`src/rtl/crack.sv`:
```
// ARC4 key-search controller: launches arc4 per candidate key and scans the plaintext for printability.
// Optional CRACK_TRIED_CNT_EN adds a 25-bit count of candidates launched on port tried.
module crack #(
    parameter logic [23:0] KEY_START = 24'h000000,
    parameter logic [23:0] KEY_LAST  = 24'hFFFFFF,
    parameter logic [23:0] KEY_STEP  = 24'h000001
) (
    input  logic        clk,
    input  logic        rst_n,
    input  logic        en,
    output logic        rdy,
    output logic [23:0] key,
    output logic        key_valid,
    output logic        a4_en,
    input  logic        a4_rdy,
    output logic [23:0] a4_key,
    output logic [7:0]  pt_addr,
    input  logic [7:0]  pt_rddata
`ifdef CRACK_TRIED_CNT_EN
    ,
    output logic [24:0] tried
`endif
);

    typedef enum logic [3:0] {
        S_IDLE, S_LAUNCH, S_WAIT_BUSY, S_WAIT_DONE, S_RD_LEN,
        S_CHK_LEN, S_RD_CHAR, S_CHK_CHAR, S_NEXT, S_DONE
    } state_e;

    state_e      state_q, state_d;
    logic [23:0] cand_q, cand_d;
    logic [7:0]  len_q, len_d;
    logic [7:0]  idx_q, idx_d;
    logic        hit_q, hit_d;
    logic [23:0] key_q, key_d;
    logic        key_valid_q, key_valid_d;
    logic [24:0] nxt;
    logic        printable;

    assign nxt       = {1'b0, cand_q} + {1'b0, KEY_STEP};
    assign printable = (pt_rddata >= 8'h20) && (pt_rddata <= 8'h7E);

    assign key       = key_q;
    assign key_valid = key_valid_q;
    assign a4_key    = cand_q;

`ifdef CRACK_TRIED_CNT_EN
    logic [24:0] tried_q, tried_d;
    assign tried = tried_q;

    always_ff @(posedge clk or negedge rst_n) begin
        if (!rst_n) begin
            tried_q <= '0;
        end else begin
            tried_q <= tried_d;
        end
    end

    always_comb begin
        tried_d = tried_q;
        if (state_q == S_IDLE && en) begin
            tried_d = '0;
        end else if (a4_en) begin
            tried_d = tried_q + 25'd1;
        end
    end
`endif

    // NOTE: state registers use non-blocking assignments so every flop samples pre-edge values.
    always_ff @(posedge clk or negedge rst_n) begin
        if (!rst_n) begin
            state_q     <= S_IDLE;
            cand_q      <= '0;
            len_q       <= '0;
            idx_q       <= '0;
            hit_q       <= 1'b0;
            key_q       <= '0;
            key_valid_q <= 1'b0;
        end else begin
            state_q     <= state_d;
            cand_q      <= cand_d;
            len_q       <= len_d;
            idx_q       <= idx_d;
            hit_q       <= hit_d;
            key_q       <= key_d;
            key_valid_q <= key_valid_d;
        end
    end

    // NOTE: every output of this block gets a default first, so no path can infer a latch.
    always_comb begin
        state_d     = state_q;
        cand_d      = cand_q;
        len_d       = len_q;
        idx_d       = idx_q;
        hit_d       = hit_q;
        key_d       = key_q;
        key_valid_d = key_valid_q;
        rdy         = 1'b0;
        a4_en       = 1'b0;
        pt_addr     = 8'd0;

        unique case (state_q)
            S_IDLE: begin
                rdy = 1'b1;
                if (en) begin
                    cand_d      = KEY_START;
                    key_valid_d = 1'b0;
                    hit_d       = 1'b0;
                    state_d     = S_LAUNCH;
                end
            end
            S_LAUNCH: begin
                if (a4_rdy) begin
                    a4_en   = 1'b1;
                    state_d = S_WAIT_BUSY;
                end
            end
            // arc4 still shows ready in the cycle after it samples en; wait for it to drop.
            S_WAIT_BUSY: begin
                if (!a4_rdy) state_d = S_WAIT_DONE;
            end
            S_WAIT_DONE: begin
                if (a4_rdy) state_d = S_RD_LEN;
            end
            S_RD_LEN: begin
                pt_addr = 8'd0;
                state_d = S_CHK_LEN;
            end
            S_CHK_LEN: begin
                len_d = pt_rddata;
                idx_d = 8'd1;
                if (pt_rddata == 8'd0) begin
                    hit_d   = 1'b1;
                    state_d = S_DONE;
                end else begin
                    state_d = S_RD_CHAR;
                end
            end
            S_RD_CHAR: begin
                pt_addr = idx_q;
                state_d = S_CHK_CHAR;
            end
            S_CHK_CHAR: begin
                if (!printable) begin
                    state_d = S_NEXT;
                end else if (idx_q == len_q) begin
                    hit_d   = 1'b1;
                    state_d = S_DONE;
                end else begin
                    idx_d   = idx_q + 8'd1;
                    state_d = S_RD_CHAR;
                end
            end
            // 25-bit sum so a carry out of the key space ends the search instead of wrapping.
            S_NEXT: begin
                if (nxt[24] || nxt > {1'b0, KEY_LAST}) begin
                    hit_d   = 1'b0;
                    state_d = S_DONE;
                end else begin
                    cand_d  = nxt[23:0];
                    state_d = S_LAUNCH;
                end
            end
            S_DONE: begin
                key_d       = hit_q ? cand_q : 24'd0;
                key_valid_d = hit_q;
                state_d     = S_IDLE;
            end
            default: state_d = S_IDLE;
        endcase
    end

endmodule

```
`config.mk`:
```
export PLATFORM = asap7
export DESIGN_NAME = crack
export DESIGN_NICKNAME = d
export VERILOG_FILES = /design/src/rtl/crack.sv
export SDC_FILE = /design/constraint.sdc
export NUM_CORES = 1
export LEC_CHECK = 0
export BUFFER_PORTS_ARGS = -buffer_cell BUFx2_ASAP7_75t_R
export CAP_MARGIN = 20
export CORE_ASPECT_RATIO = 0.7
export CORE_UTILIZATION = 52
export CORNER = WC
export CTS_CLUSTER_SIZE = 20
export DETAILED_ROUTE_END_ITERATION = 8
export PLACE_DENSITY = 0.78
export SLEW_MARGIN = 20
export SYNTH_ARGS = -nofsm -noshare
export SYNTH_HDL_FRONTEND = slang
export SYNTH_SLANG_ARGS = --single-unit
```
`constraint.sdc`:
```
# times in ps, capacitances in fF
create_clock -name clk -period 510 [get_ports clk]
set_input_delay 51 -clock clk [delete_from_list [all_inputs] [get_ports clk]]
set_output_delay 51 -clock clk [all_outputs]
set_load 2 [all_outputs]
```
# Word-level counts from Yosys, hierarchy flattened
# Index checks and enable logic that the tools add are counted.
classes:
  addsub: 2
  n_lt_le_gt_ge: 3
  n_eq_ne: 20
  mux: 27
  reduce_logical: 13
op_table:
  columns: ["cell", "count"]
  rows:
  - ["2-to-1 mux 24 bit", 3]
  - ["case mux 24 bit (2 select lines)", 1]
  - ["case mux 4 bit (9 select lines)", 1]
  - ["2-to-1 mux 4 bit", 8]
  - ["adder 24 x 1 -> 25 bit, second input constant", 1]
  - ["greater-than comparator 25 x 24 -> 1 bit, second input constant", 1]
  - ["2-to-1 mux 8 bit", 3]
  - ["!= test 2 bit, second input constant", 10]
  - ["equality test 4 x 3 -> 1 bit, second input constant", 4]
  - ["case mux 8 bit (2 select lines)", 1]
  - ["adder 8 x 1 -> 8 bit, second input constant", 1]
  - ["equality test 4 x 2 -> 1 bit, second input constant", 2]
  - ["equality test 4 bit, second input constant", 2]
  - ["equality test 8 bit", 1]
  - [">= comparator 8 x 6 -> 1 bit, second input constant", 1]
  - ["<= comparator 8 x 7 -> 1 bit, second input constant", 1]
  - ["zero test 8 bit", 1]
  - ["2-to-1 mux 1 bit", 8]
  - ["AND reduction 3 bit", 2]
  - ["AND reduction 6 bit", 1]
  - ["nonzero test 2 bit", 3]
  - ["equality test 4 x 1 -> 1 bit, second input constant", 1]
  - ["zero test 4 bit", 1]
  - ["case mux 1 bit (4 select lines)", 1]
  - ["other kinds (6)", 6]
word_totals:
  reg_bits: 70
  in_bits: 12
  out_inout_bits: 59
  elab_cells: 72

# Logic depth before layout (Yosys ltp)
# Gate-level depths: netlist (run 1).
logic_depth:
  word_depth: 5
  ltp_mapped: 9
  depth_no_buf: 6

# Worst setup path after synthesis (run 1)
# Ideal clock, no wire load.
synth_timing:
  path_kind: "flip-flop to flip-flop"
  startpoint: "register cand_q[4], in the netlist a4_key[4]"
  endpoint: "register cand_q[19], in the netlist a4_key[19]"
  setup_ps: 39.2
  arrival_time_ps: 466.0
  required_time_ps: 470.8
  slack_ps: 4.8
  stages_incl_launch_ff: 8
  path_buffers: 1
  synth_period_minus_slack_ps: 505.2
  path_cell_list: "DFFASRHQNx1 > OR5x1 > OR3x1 > BUFx6f > OR4x1 > OR3x1 > OR3x1 > OAI21x1"
synth_via:
  elab_chain_cells: 5
  word_cells_on_any_way: 7
  cone_classes: "add/sub (1); order compare (1); eq/ne (1); mux (2); reduce/logical (2)"
synth_lines:
  columns: ["item", "line_no", "rtl"]
  rows:
  - ["start, declared", "31", "logic [23:0] cand_q, cand_d;"]
  - ["start signal, assigned", "81", "cand_q <= cand_d;"]
  - ["adder 24 x 1 -> 25 bit (*)", "40", "assign nxt = {1'b0, cand_q} + {1'b0, KEY_STEP};"]
  - ["greater-than comparator 25 x 24 -> 1 bit", "157", "if (nxt[24] || nxt > {1'b0, KEY_LAST}) begin"]
  - ["logical OR 1 bit", "157", null]
  - ["!= test 2 bit (no line)", null, null]
  - ["AND reduction 3 bit (no line)", null, null]
# Every way passes the cells marked *; elsewhere a longest branch is shown, timed or not. The select of a mux whose other input is x is not followed.
# A chain may end at the register's enable or synchronous reset.

# Worst setup path in the final report (run 1)
layout_timing:
  startpoint: "register cand_q[6], in the netlist a4_key[6]"
  endpoint: "register cand_q[1], in the netlist a4_key[1]"
layout_via:
  elab_chain_cells: 5
layout_lines:
  columns: ["item", "line_no"]
  rows:
  - ["adder 24 x 1 -> 25 bit (*)", "40"]
  - ["greater-than comparator 25 x 24 -> 1 bit", "157"]
  - ["logical OR 1 bit (*)", "157"]
  - ["!= test 2 bit (no line) (*)", null]
  - ["AND reduction 3 bit (no line) (*)", null]
# Every way passes the cells marked *; elsewhere a longest branch is shown, timed or not.

==> results of run 1 <==
[state kept, by name, indices dropped and copies added (netlist names)]
| name | cells |
|---|---|
| state_q | 4 |
| hit_q | 1 |
| len_q | 8 |
| key | 24 |
| a4_key | 24 |
| key_valid | 1 |
| idx_q | 8 |
[synthesized netlist by cell type]
cell type | count | share of area [%]
INVx1_ASAP7_75t_R | 62 | 4.6
OR3x1_ASAP7_75t_R | 50 | 7.3
XOR2x2_ASAP7_75t_R | 1 | 0.27
NAND2x1_ASAP7_75t_R | 12 | 1.8
OR4x1_ASAP7_75t_R | 12 | 2.1
AOI211x1_ASAP7_75t_R | 3 | 0.88
AO21x1_ASAP7_75t_R | 25 | 3.7
OR5x1_ASAP7_75t_R | 3 | 0.59
AND2x4_ASAP7_75t_R | 1 | 0.24
INVx2_ASAP7_75t_R | 1 | 0.098
AO32x1_ASAP7_75t_R | 5 | 0.98
OAI22x1_ASAP7_75t_R | 2 | 0.49
OAI21x1_ASAP7_75t_R | 43 | 8.4
DFFASRHQNx1_ASAP7_75t_R | 70 | 45
AND3x1_ASAP7_75t_R | 9 | 1.3
NOR2x1_ASAP7_75t_R | 29 | 4.3
OR2x2_ASAP7_75t_R | 4 | 0.59
AND2x2_ASAP7_75t_R | 11 | 1.6
BUFx2_ASAP7_75t_R | 22 | 2.7
OR2x4_ASAP7_75t_R | 3 | 0.59
BUFx6f_ASAP7_75t_R | 2 | 0.49
XNOR2x2_ASAP7_75t_R | 13 | 3.5
OA211x2_ASAP7_75t_R | 3 | 0.59
AO31x2_ASAP7_75t_R | 1 | 0.39
OR4x2_ASAP7_75t_R | 3 | 0.59
AOI21x1_ASAP7_75t_R | 9 | 1.8
TIEHIx1_ASAP7_75t_R | 1 | 0.073
OA21x2_ASAP7_75t_R | 19 | 3.3
AO33x2_ASAP7_75t_R | 1 | 0.24
AND4x1_ASAP7_75t_R | 8 | 1.4
BUFx3_ASAP7_75t_R | 5 | 0.73
[worst paths after layout]
check                           slack (ps)   endpoint      start
worst max-delay path                    14  a4_key[1]  a4_key[6]
worst min-delay path                    10  a4_key[9]         en
worst max register to register          14  a4_key[1]  a4_key[6]
worst min register to register          81     key[5]     key[5]
max in group asynchronous              353    key[10]      rst_n
min in group asynchronous               24    key[19]      rst_n
[layout by cell type, fill, tap and decap left out, drive strengths merged, types with 5 or more instances in the layout]
master | netlist | final
OAI21 | 43 | 43
OR4 | 15 | 15
OR3 | 50 | 50
NAND2 | 12 | 12
DFFASRHQN | 70 | 70
AND4 | 8 | 8
OR2 | 7 | 7
XNOR2 | 13 | 13
INV | 63 | 64
AND2 | 12 | 12
NOR2 | 29 | 29
TIEHI | 1 | 70
AO32 | 5 | 5
BUF | 29 | 152
AND3 | 9 | 9
AOI21 | 9 | 9
AO21 | 25 | 25
OA21 | 19 | 19
[power groups by stage]
| stage | logic (W) | clock network, W | registers [W] |
|---|---|---|---|
| 3_5_place_dp | 0.000156 | 0 | 0.000125 |
| 4_1_cts | 0.000160 | 0.0000973 | 0.000121 |
| 5_1_grt | 0.000171 | 0.000101 | 0.000122 |
| 3_3_place_gp | 0.000145 | 0 | 0.000129 |
| 2_1_floorplan | 0.000128 | 0 | 0.000122 |
| 6_report | 0.000164 | 0.0000967 | 0.000121 |
[worst reg2reg max path, stage by stage (launching register included)]
cell and delay (ps):
DFFASRHQNx1_ASAP7_75t_R 96, OR5x1_ASAP7_75t_R 88, OR3x1_ASAP7_75t_R 80, OAI21x1_ASAP7_75t_R 36, BUFx6f_ASAP7_75t_R 37, AND2x4_ASAP7_75t_R 54, OA21x2_ASAP7_75t_R 46, OA21x2_ASAP7_75t_R 30
[metal layers]
metal  up-vias  share of wire, %
M1        1763                 -
M2        2640                38
M3         389                45
M4          48                14
M5           0               3.0
M6           0                 0
M7           -                 0
[layout make-up]
| type | count | share of cell area, % |
|---|---|---|
| Clock buffer | 14 | 2.419 |
| Clock inverter | 1 | 0.1171 |
| Inverter | 63 | 3.707 |
| Multi-Input combinational cell | 270 | 37.30 |
| Sequential cell | 70 | 35.51 |
| Tap cell | 64 | 2.497 |
| Tie cell | 70 | 4.097 |
| Timing Repair Buffer | 138 | 14.36 |
[repair_timing]
| item | in CTS | in global routing |
|---|---|---|
| hold buffers | 10 | 2 |
| endpoints found under the hold margin | 11 | 11 |
| pin swaps | 1 | 1 |
| resized for setup | 1 | 0 |
| setup buffers | 1 | 3 |
| setup endpoints to repair | 10 | 17 |
[kinds of logic after synthesis]
| family | count (synthesis) |
|---|---|
| xor+xnor | 14 |
| compound gates | 111 |
| other cells | 1 |
| buf+inv | 92 |
| flops | 70 |
| simple gates | 145 |
[stage by stage]
stage	hold slack (ps)	power, W	cells	TNS (ps)	instance area [um2]
detailed placement	82.56	0.0002806	657	-0.6453	71.12
global placement	81.67	0.0002738	655	0	70.86
floorplan	22.75	0.0002504	502	0	62.56
finish	10.24	0.0003821	690	0	74.74
global route	7.125	0.0003942	690	0	74.74
CTS	8.554	0.0003783	683	0	73.83
==> summary by stage, run 1 <==
Run status
The flow ran to the end, and the final reports show no timing, DRC or antenna violations.

Hold path
In this run the worst hold path is classified as input port to flop. The worst hold path stage count is 3.

Global routing
The fraction of M2 tracks used by global routing is 26.23%. The global-route track usage on M3 is 17.52%. The remaining global-route overflow is 0. The M4 layer usage reported by global route is 3.491%. Entering global routing, the biggest net connects 52 pins. The number of global-route vias before repair came to 4156.

The global-route usage over all layers is 10.06%. The first global-routing pass estimated 2077 um of wire. The global routing stage identified its most utilized layer as M2.

Setup path
The signal on the critical path passes through OR5x1 -> OR3x1 -> OAI21x1 -> BUFx6f -> AND2x4 -> OA21x2 -> OA21x2. The worst register-to-register path has a depth of 7. For the worst setup path, the data arrival time is 558 ps.

The cell with the largest stage delay on the worst path is DFFASRHQNx1_ASAP7_75t_R. In this run the number of cells on the critical path is 7. Along the worst path, the maximum fanout reaches 17. The worst setup path is captured at a flop. On the worst path, the slowest cell contributes a delay of 96 ps. The type of element launching the critical path is a flop. The most prevalent standard cell on the critical path is OA21x2_ASAP7_75t_R. The largest delay contributor family on the critical path is simple AND/OR/NAND/NOR gates. The critical path required time is 572 ps. By startpoint and endpoint, the worst setup path is classified as flop to flop. The number of buffers and inverters on the critical path is 1.

Placement
The HPWL after detailed placement is 990.2 um. At the end of routability-driven placement, the weighted congestion stood at 0.5536. The setup slack at placement is -0.6453 ps.

Port buffering added 70 buffers.

Timing
The number of hold violations in the final report is 0. The minimum setup slack in the final design is 13.70 ps. The clock period minus final worst setup slack is 496.3 ps. The maximum clock rate is 2015 MHz.

The remaining max-slew budget at the tightest pin is 57.66%. The number of max-slew violations in the final report came to 0. Setup violations remaining at the end of the flow were counted as 0.

Of the available clock period, the critical path in the final layout requires 97.31%. The transition at the pin with the smallest max-transition slack is 135.5 ps. The largest clock skew in the final design is 6.178 ps. Setup repair after global routing left no endpoint under its margin.

Route
The DRC marker count from the first detailed-route iteration is 129. The post-detailed-route count of antenna-violating nets is 0. In the detailed route, the total length drawn on M3 is 586 um.

After detailed routing, the wire length on M2 is 498 um. The detailed router placed 4840 vias in this run. The routed length on M4 is 179 um.

The total wire length is 1303 um. Before antenna repair, the detailed router went through 4 iterations. For this run, design rule violations remaining after detail routing come to 0. Dividing the detail-routed wire length by the instance count gives 1.888 um. The average via count per standard cell is 7.014.

Logic synthesis
The synthesis warning total is 1. Averaged over all synthesized cells, the footprint is 0.1375 um2. The fraction of the mapped netlist area in simple logic gates is 22.33%. The number of instances in the synthesized netlist is 433. The cell area that synthesis handed to floorplanning was 59.55 um2. By area, the combinational part of the netlist is dominated by simple AND/OR/NAND/NOR gates. The synthesized netlist devotes 3.771% of its cell area to XOR and XNOR gates. The synthesized netlist devotes 0% of its cell area to adder and majority cells.

The number of register bits inferred by synthesis is 70. The synthesized netlist devotes 20.69% of its cell area to compound gates. Summing the sequential cell areas from Yosys gives 44.56% of the chip area.

The netlist uses 31 different library cells.

Floorplanning
After floorplanning, the core was divided into 32 placement rows. The height of the chip is 10.95 um. The total area inside the core boundary comes to 110.1 um2. The initial core utilization is 54.08%. For this design the top-level I/O count stands at 71. The die covers 162.0 um2. Measured along the x axis, the die boundary spans 14.79 um.

CTS
Counting every sink on the clock net gives 70. Buffers inserted during clock tree synthesis total 9. The clock slew at the register clock pins of the worst setup and hold paths is 35 ps.

The root cell of the clock tree is BUFx4_ASAP7_75t_R. No sink is reached through more buffers than the 2 on the longest clock path. The CTS H-tree depth is 3. The latest clock arrival within the worst-skew pair is 91 ps.

TritonCTS built the clock tree.

Pwr
For this design the total switching power over the nets is 0.0001436 W. The portion of total power attributed to the clock network is 25.3%. The analysis attributes to cell leakage a power of 915.1 nW. The fraction of power spent switching nets is 37.57%. The internal power component is 0.0002376 W.

The power per standard cell area is 5112 mW/mm2. The combinational share of power is 43.0%. The worst voltage drop across the vdd grid is 0.002157 V. The portion of total power attributed to sequential cells is 31.7%.

Cells and area
The utilization after layout is 67.88%. The relative area change from synthesis to final layout is 25.51%. The combined area of the multi-input logic cells is 27.88 um2. The final net count is 634.

After filler insertion, the fill cell instance count of the layout stands at 607. The share of post-route cells with drive strength above 1 is 34.35%. The number of antenna repair diodes is 0. The register area is 26.54 um2.

Job
The max capacitance violation total is 0.
Power figures use the tool's default switching activity.
==> inputs of run 2 (changes only) <==
CORE_UTILIZATION = 53   (was 52)
CTS_BUF_LIST = BUFx4_ASAP7_75t_R   (was default)
PLACE_DENSITY = 0.79   (was 0.78)
==> run 2 against run 1 <==
Net effect:
- final area decreased by 1.2%
- via count shrank 1.9%
- combinational power about the same
- clock skew is 0.62 ps higher
- first-iteration DRC count is 17% lower
- highest routed layer unchanged
==> summary by stage, run 2 (synthesized netlist as in run 1, its figures left out) <==
Run status
The run finished with clean final reports.

Route
The post-detailed-route count of antenna-violating nets is 0. The total wire length is 1280 um. The routed layout has 4746 vias. The average via count per standard cell is 6.858. Dividing the detail-routed wire length by the instance count gives 1.850 um. The iteration count of the initial detailed-routing pass is 4. After detailed routing, the number of remaining DRC violations is 0. The detailed router finished its first iteration with 107 violations.

Setup path
Data on the critical path is required at its endpoint by 572 ps. The critical path class is flop to flop. Along the worst path, the maximum fanout reaches 7. The type of element launching the critical path is a flop. The slack of the worst reg-to-reg path is 16 ps. The worst register-to-register path ends at a4_key[19]. STA classifies the critical path endpoint as a flop. On the worst path, the slowest cell contributes a delay of 96 ps. The cell that appears most often on the critical path is OR3x1_ASAP7_75t_R. Among all stages on the critical path, the largest delay is contributed by DFFASRHQNx1_ASAP7_75t_R. The number of cell instances on the worst register-to-register path is 6. The data arrival at the endpoint of the critical path is 557 ps. Walking the worst path, the cells encountered are OR5x1 -> OR3x1 -> OR4x1 -> OR3x1 -> OR3x1 -> OAI21x1. In this run the critical register-to-register path is launched from a4_key[7].

Cells and area
The final net count is 635. The most common library cell in the layout ignoring fill and taps is BUFx2_ASAP7_75t_R. The share of post-route cells with drive strength above 1 is 34.55%. The utilization after layout is 67.64%.

In the layout the commonest cells are BUFx2_ASAP7_75t_R, DFFASRHQNx1_ASAP7_75t_R, TIEHIx1_ASAP7_75t_R. Compared with the post-synthesis result, the final layout area differs by 24.02%. The number of antenna repair diodes is 0.

Floorplanning
The number of rows in the core area is 32. The die is 14.67 um wide. Once the floorplan was initialized, standard cells occupied 54.54% of the core. The core region area is 109.2 um2. The floorplan step set the die height to 10.87 um. The area of the die is 159.4 um2.

The top-level port count is 71.

Pwr
The portion of total power attributed to the clock network is 21.0%. The internal power component is 0.0002141 W. The power per standard cell area is 4888 mW/mm2. Across the VDD grid, the largest voltage drop is 0.001834 V. Of the total power, registers draw 33.0%. Net switching is 40.45% of the power. Summing internal, switching and leakage power gives 0.0003609 W. The leakage power of the design is 889.8 nW.

The share of total power dissipated in combinational logic is 45.9%. In this run the power spent charging and discharging nets is 0.0001460 W.

CTS
The buffer levels on the longest clock path is 2. The TritonCTS clock tree is built. The clock sink count is 70. Clock-pin slew was measured on the worst setup and hold paths at 35 ps. The number of buffers created by CTS is 9. The cell sitting at the root of the clock tree is a BUFx4_ASAP7_75t_R. Clock latency on the worst-skew pair, taken at its later pin, is 93 ps. The CTS H-tree depth is 3.

Global routing
Entering global routing, the biggest net connects 43 pins. The number of global-route vias before repair was 4236. The remaining global-route overflow is 0. The first global-routing pass estimated 2071 um of wire. The global-route usage over all layers is 10.11%.

Placement
The final RePlAce weighted congestion is 0.5424. The total half-perimeter wirelength after legalization and detailed placement is 978.7 um. At the placement stage, the worst setup path has a slack of 10.35 ps.

Input and output buffers added on the ports amount to 70.

Timing
Between clock sinks in the finished design, the worst skew comes to 6.801 ps. Hold timing on the final database bottoms out at a slack of 11.76 ps. The maximum clock rate is 2024 MHz. Adding up every negative setup slack in the final design gives 0 ps. Setup slack on the critical path of the routed design comes to 15.91 ps. Setup repair after global routing left no endpoint under its margin. The part of the cycle the worst path needs is 96.88%.

The number of hold violations in the final report is 0. Setup violations remaining at the end of the flow were counted as 0. For the pin with the worst max-slew slack, the measured transition is 195.1 ps. The remaining max-slew budget at the tightest pin is 39.02%. The number of max-slew violations in the final report is 0. The clock period minus final worst setup slack is 494.1 ps.

Job
Across the run, the number of max-cap violations was 0.

Hold path
The worst hold path was traced through 3 stages. The path class of the tightest hold or removal check is input port to flop. The worst hold path begins at a4_rdy. The worst-case hold path end point is state_q[0].
[run 2: changes by cell type in the layout (fill, tap and decap cells not counted), sizes merged]
cell,change
BUF,-4
INV,+6
[run 2: layout make-up]
class                      instances  area [um2]
timing repair buffer             139       10.32
clock buffer                       9      0.9185
inverter                          63       2.770
fill                             558       35.33
sequential                        70       26.54
multi-input combinational        270       27.88
tap                               64       1.866
clock inverter                     7      0.4957
tie                               70       3.062
[run 2: worst max-delay path by stage]
stage / from / to / slack (ps) / depth (start not counted)
6_report: a4_key[7] / a4_key[19] / 16 / 6
5_1_grt: state_q[0] / pt_addr[5] / 0.1 / 5
4_1_cts: state_q[1] / pt_addr[5] / 3 / 4
3_5_place_dp: a4_key[6] / a4_key[1] / 10 / 6
3_3_place_gp: a4_key[7] / a4_key[1] / 17 / 6
2_1_floorplan: a4_key[4] / a4_key[19] / 5 / 7
[run 2: per-layer routing]
metal  track usage [%]  vias to the layer above  wire length [um]
M5               3.275                        0                48
M3               17.45                      356               565
M7                   0                        -                 0
M6                   0                        0                 0
M1                   -                     1766                 -
M4               3.713                       57               174
M2               25.83                     2567               491
[run 2: power groups by stage]
stage	clock (W)	sequential, W	combinational (W)
after floorplan	0	0.000122	0.000128
after CTS	0.0000758	0.000120	0.000160
after global placement	0	0.000128	0.000146
final	0.0000758	0.000119	0.000166
after global routing	0.0000800	0.000120	0.000174
after detailed placement	0	0.000124	0.000156
[run 2: repair_timing]
item	4_1_cts	5_1_grt
hold buffers	10	1
pin swaps	0	2
gates resized for setup	1	0
setup buffers	1	7
endpoints found under the hold margin	36	1
endpoints found under the setup margin	8	17
[run 2: critical path: cells and delay by family, from the launching register on]
kind | cells | cell delay (ps)
compound gates | 1 | 14
flops | 1 | 96
simple gates | 5 | 353
[run 2: through the flow]
stage               cell area [um2]  std cells
floorplan                     62.56        502
global placement              70.77        655
detailed placement            71.00        657
CTS                           73.24        684
global route                  73.85        692
finish                        73.85        692
==> inputs of run 3 (changes only) <==
==> constraint.sdc (replaced) <==
# times in ps, capacitances in fF
create_clock -name clk -period 510 [get_ports clk]
set_input_delay 102 -clock clk [delete_from_list [all_inputs] [get_ports clk]]
set_output_delay 102 -clock clk [all_outputs]
set_load 2 [all_outputs]
==> run 3 against run 2 <==
Net effect:
- clock power rose by 0.9%
- wire length shrank 0.94%
- combinational power hardly changed
- clock skew decreased by 0.20 ps
- fmax shrank 0.73%
- sequential share of layout area increased by 0.39 points
- total power about the same
- die area stayed put
- flip-flop and latch count unchanged
- clock-buffer cell count unchanged
- register-to-register slack got worse by 4 ps
- critical path depth did not move
- largest power group unchanged
==> summary by stage, run 3 (synthesized netlist as in run 1, its figures left out) <==
Timing
The maximum clock rate is 2009 MHz. Across the routed clock network, the largest skew measured is 6.596 ps. The clock period minus final worst setup slack is 497.7 ps. The worst hold-check slack is 28.99 ps. Measured against its own limit, the worst slew margin works out to 44.89%. The worst path uses 97.59% of the clock period. The number of max-slew violations in the final report is 0.

Setup repair after global routing left no endpoint under its margin. Setup slack on the critical path of the routed design comes to 12.30 ps. Setup total negative slack on the finished layout was measured at 0 ps. The setup violation total in the final timing report is 0. The number of hold violations in the final report came to 0.

The transition at the pin with the smallest max-transition slack is 176.3 ps.

Setup path
The most prevalent standard cell on the critical path is OR3x1_ASAP7_75t_R. The critical path goes through OR5x1 -> OR3x1 -> OR4x1 -> OR3x1 -> OR3x1 -> OAI21x1. The data arrival at the endpoint of the critical path is 560 ps.

The delay of the slowest critical-path stage is 96 ps. The startpoint identified for the worst register-to-register timing path is a4_key[7]. The slack of the worst reg-to-reg path is 12 ps. Along the worst path, the maximum fanout reaches 7.

The element type at the critical path end is a flop. The number of cell instances on the worst register-to-register path is 6. In this run the number of cells on the critical path is 6. The critical path is of the flop to flop type.

STA classifies the critical path startpoint as a flop. Data on the critical path is required at its endpoint by 573 ps. Together, buffers and inverters on the worst path number 0. Broken down by cell family, the worst path's largest delay share belongs to simple AND/OR/NAND/NOR gates. The endpoint identified for the worst register-to-register timing path is a4_key[19].

The critical path launch point is a4_key[7]. Among all stages on the critical path, the largest delay is contributed by DFFASRHQNx1_ASAP7_75t_R.

Route
The routed length on M4 is 193 um. The average via count per standard cell is 6.956. The DRC marker count from the first detailed-route iteration is 93. Once detail routing completed, the nets flagged for antenna violations numbered 0. The first detailed-routing pass ran for 4 iterations. The number of remaining DRC errors is 0. Summed over all nets, wire length on M3 after detailed routing comes to 554 um. After detailed routing, the wire length on M2 is 479 um. The total wire length is 1268 um.

The count of vias placed by the detailed router is 4737. The detail-routed net length per standard cell is 1.862 um.

CTS
In this run, post-CTS hold repair placed 0 buffers. The root cell of the clock tree is BUFx4_ASAP7_75t_R. The latest clock arrival within the worst-skew pair is 94 ps.

The buffer levels on the longest clock path is 2. Clock tree synthesis inserted a total of 9 buffers. The clock slew at the register clock pins of the worst setup and hold paths is 37 ps. TritonCTS built the clock tree. The clock sink count is 70. The CTS H-tree depth is 3.

Pwr
The worst-case IR drop observed on VDD is 0.001797 V. Power spread over the standard cell area amounts to 4944 mW/mm2. Summed over all cells, the static leakage comes to 878.7 nW.

Cells and area
Leaving out fill and tap cells, the most frequent cells in the layout are BUFx2_ASAP7_75t_R, DFFASRHQNx1_ASAP7_75t_R, TIEHIx1_ASAP7_75t_R. Leaving out fill and tap cells, the most frequent cell in the layout is BUFx2_ASAP7_75t_R. The final net count is 624. The post-route netlist has 33.39% of its cells at a drive strength greater than 1. The number of antenna repair diodes is 0. The relative area change from synthesis to final layout is 22.67%.

The post-route cell area is 73.05 um2.

Placement
The congestion estimate from routability-driven global placement came to 0.5291. The setup slack at placement is 12.16 ps. The count of port buffers added during placement is 70. After detailed placement, the total cell area comes to 71.08 um2. Summed over all nets, the half-perimeter wirelength after detailed placement is 974.5 um.

Global routing
The total overflow left after global routing is 0. The number of global-route vias before repair came to 4184. The global-route usage over all layers is 9.890%. The pin count of the biggest net entering global routing is 37. The first global-routing pass estimated 2040 um of wire.

Floorplanning
Row generation in the floorplan step produced 32 rows. The top-level port count is 71. For this configuration, the core starts out at a cell density of 54.54%. The core region is 109.2 um2.

From left edge to right edge, the die measures 14.67 um. The height of the chip is 10.87 um. The die covers 159.4 um2.

Run status
The flow ran to the end, and the final reports show no timing, DRC or antenna violations.

Job
Max-cap violations in this run came to 0.

Hold path
The tightest min-delay check is of the input port to asynchronous set/reset pin type.
[run 3: what timing repair did]
action                                  in CTS  in global routing
endpoints found under the setup margin       9                 16
gates resized for setup                      1                  0
pin swaps                                    0                  2
setup buffers                                2                  5
[run 3: per-layer routing]
layer  vias up  track usage (%)  part of all wire, %
M1        1744                -                    -
M3         402            16.95                   44
M5           0            3.017                  3.2
M2        2537            25.54                   38
M7           -                0                    0
M6           0                0                    0
M4          54            3.663                   15
[run 3: stage by stage]
stage	total power (W)	util, %	cells
5_1_grt	0.0003737	66.91	681
3_3_place_gp	0.0002752	64.89	656
4_1_cts	0.0003585	66.56	676
6_report	0.0003611	66.91	681
2_1_floorplan	0.0002504	-	502
3_5_place_dp	0.0002816	65.10	658
[run 3: final cells by class]
cell class | count | area (um2)
tap | 64 | 1.866
sequential | 70 | 26.54
inverter | 63 | 2.770
timing repair buffer | 128 | 9.506
multi-input combinational | 270 | 27.88
fill | 583 | 36.13
tie | 70 | 3.062
clock inverter | 7 | 0.5103
clock buffer | 9 | 0.9185
[run 3: how the worst max path moves through the flow]
stage | endpoint | slack [ps]
after global routing | pt_addr[6] | 2
after CTS | pt_addr[6] | 4
after floorplan | a4_key[19] | 5
after global placement | a4_key[1] | 18
after detailed placement | a4_key[1] | 12
final | a4_key[19] | 12
[run 3: power by group]
group	internal, W	leakage [nW]	switching, W
clock	0.0000291	22.3	0.0000473
combinational	0.0000793	724	0.0000856
sequential	0.000105	133	0.0000134
total	0.000214	879	0.000146
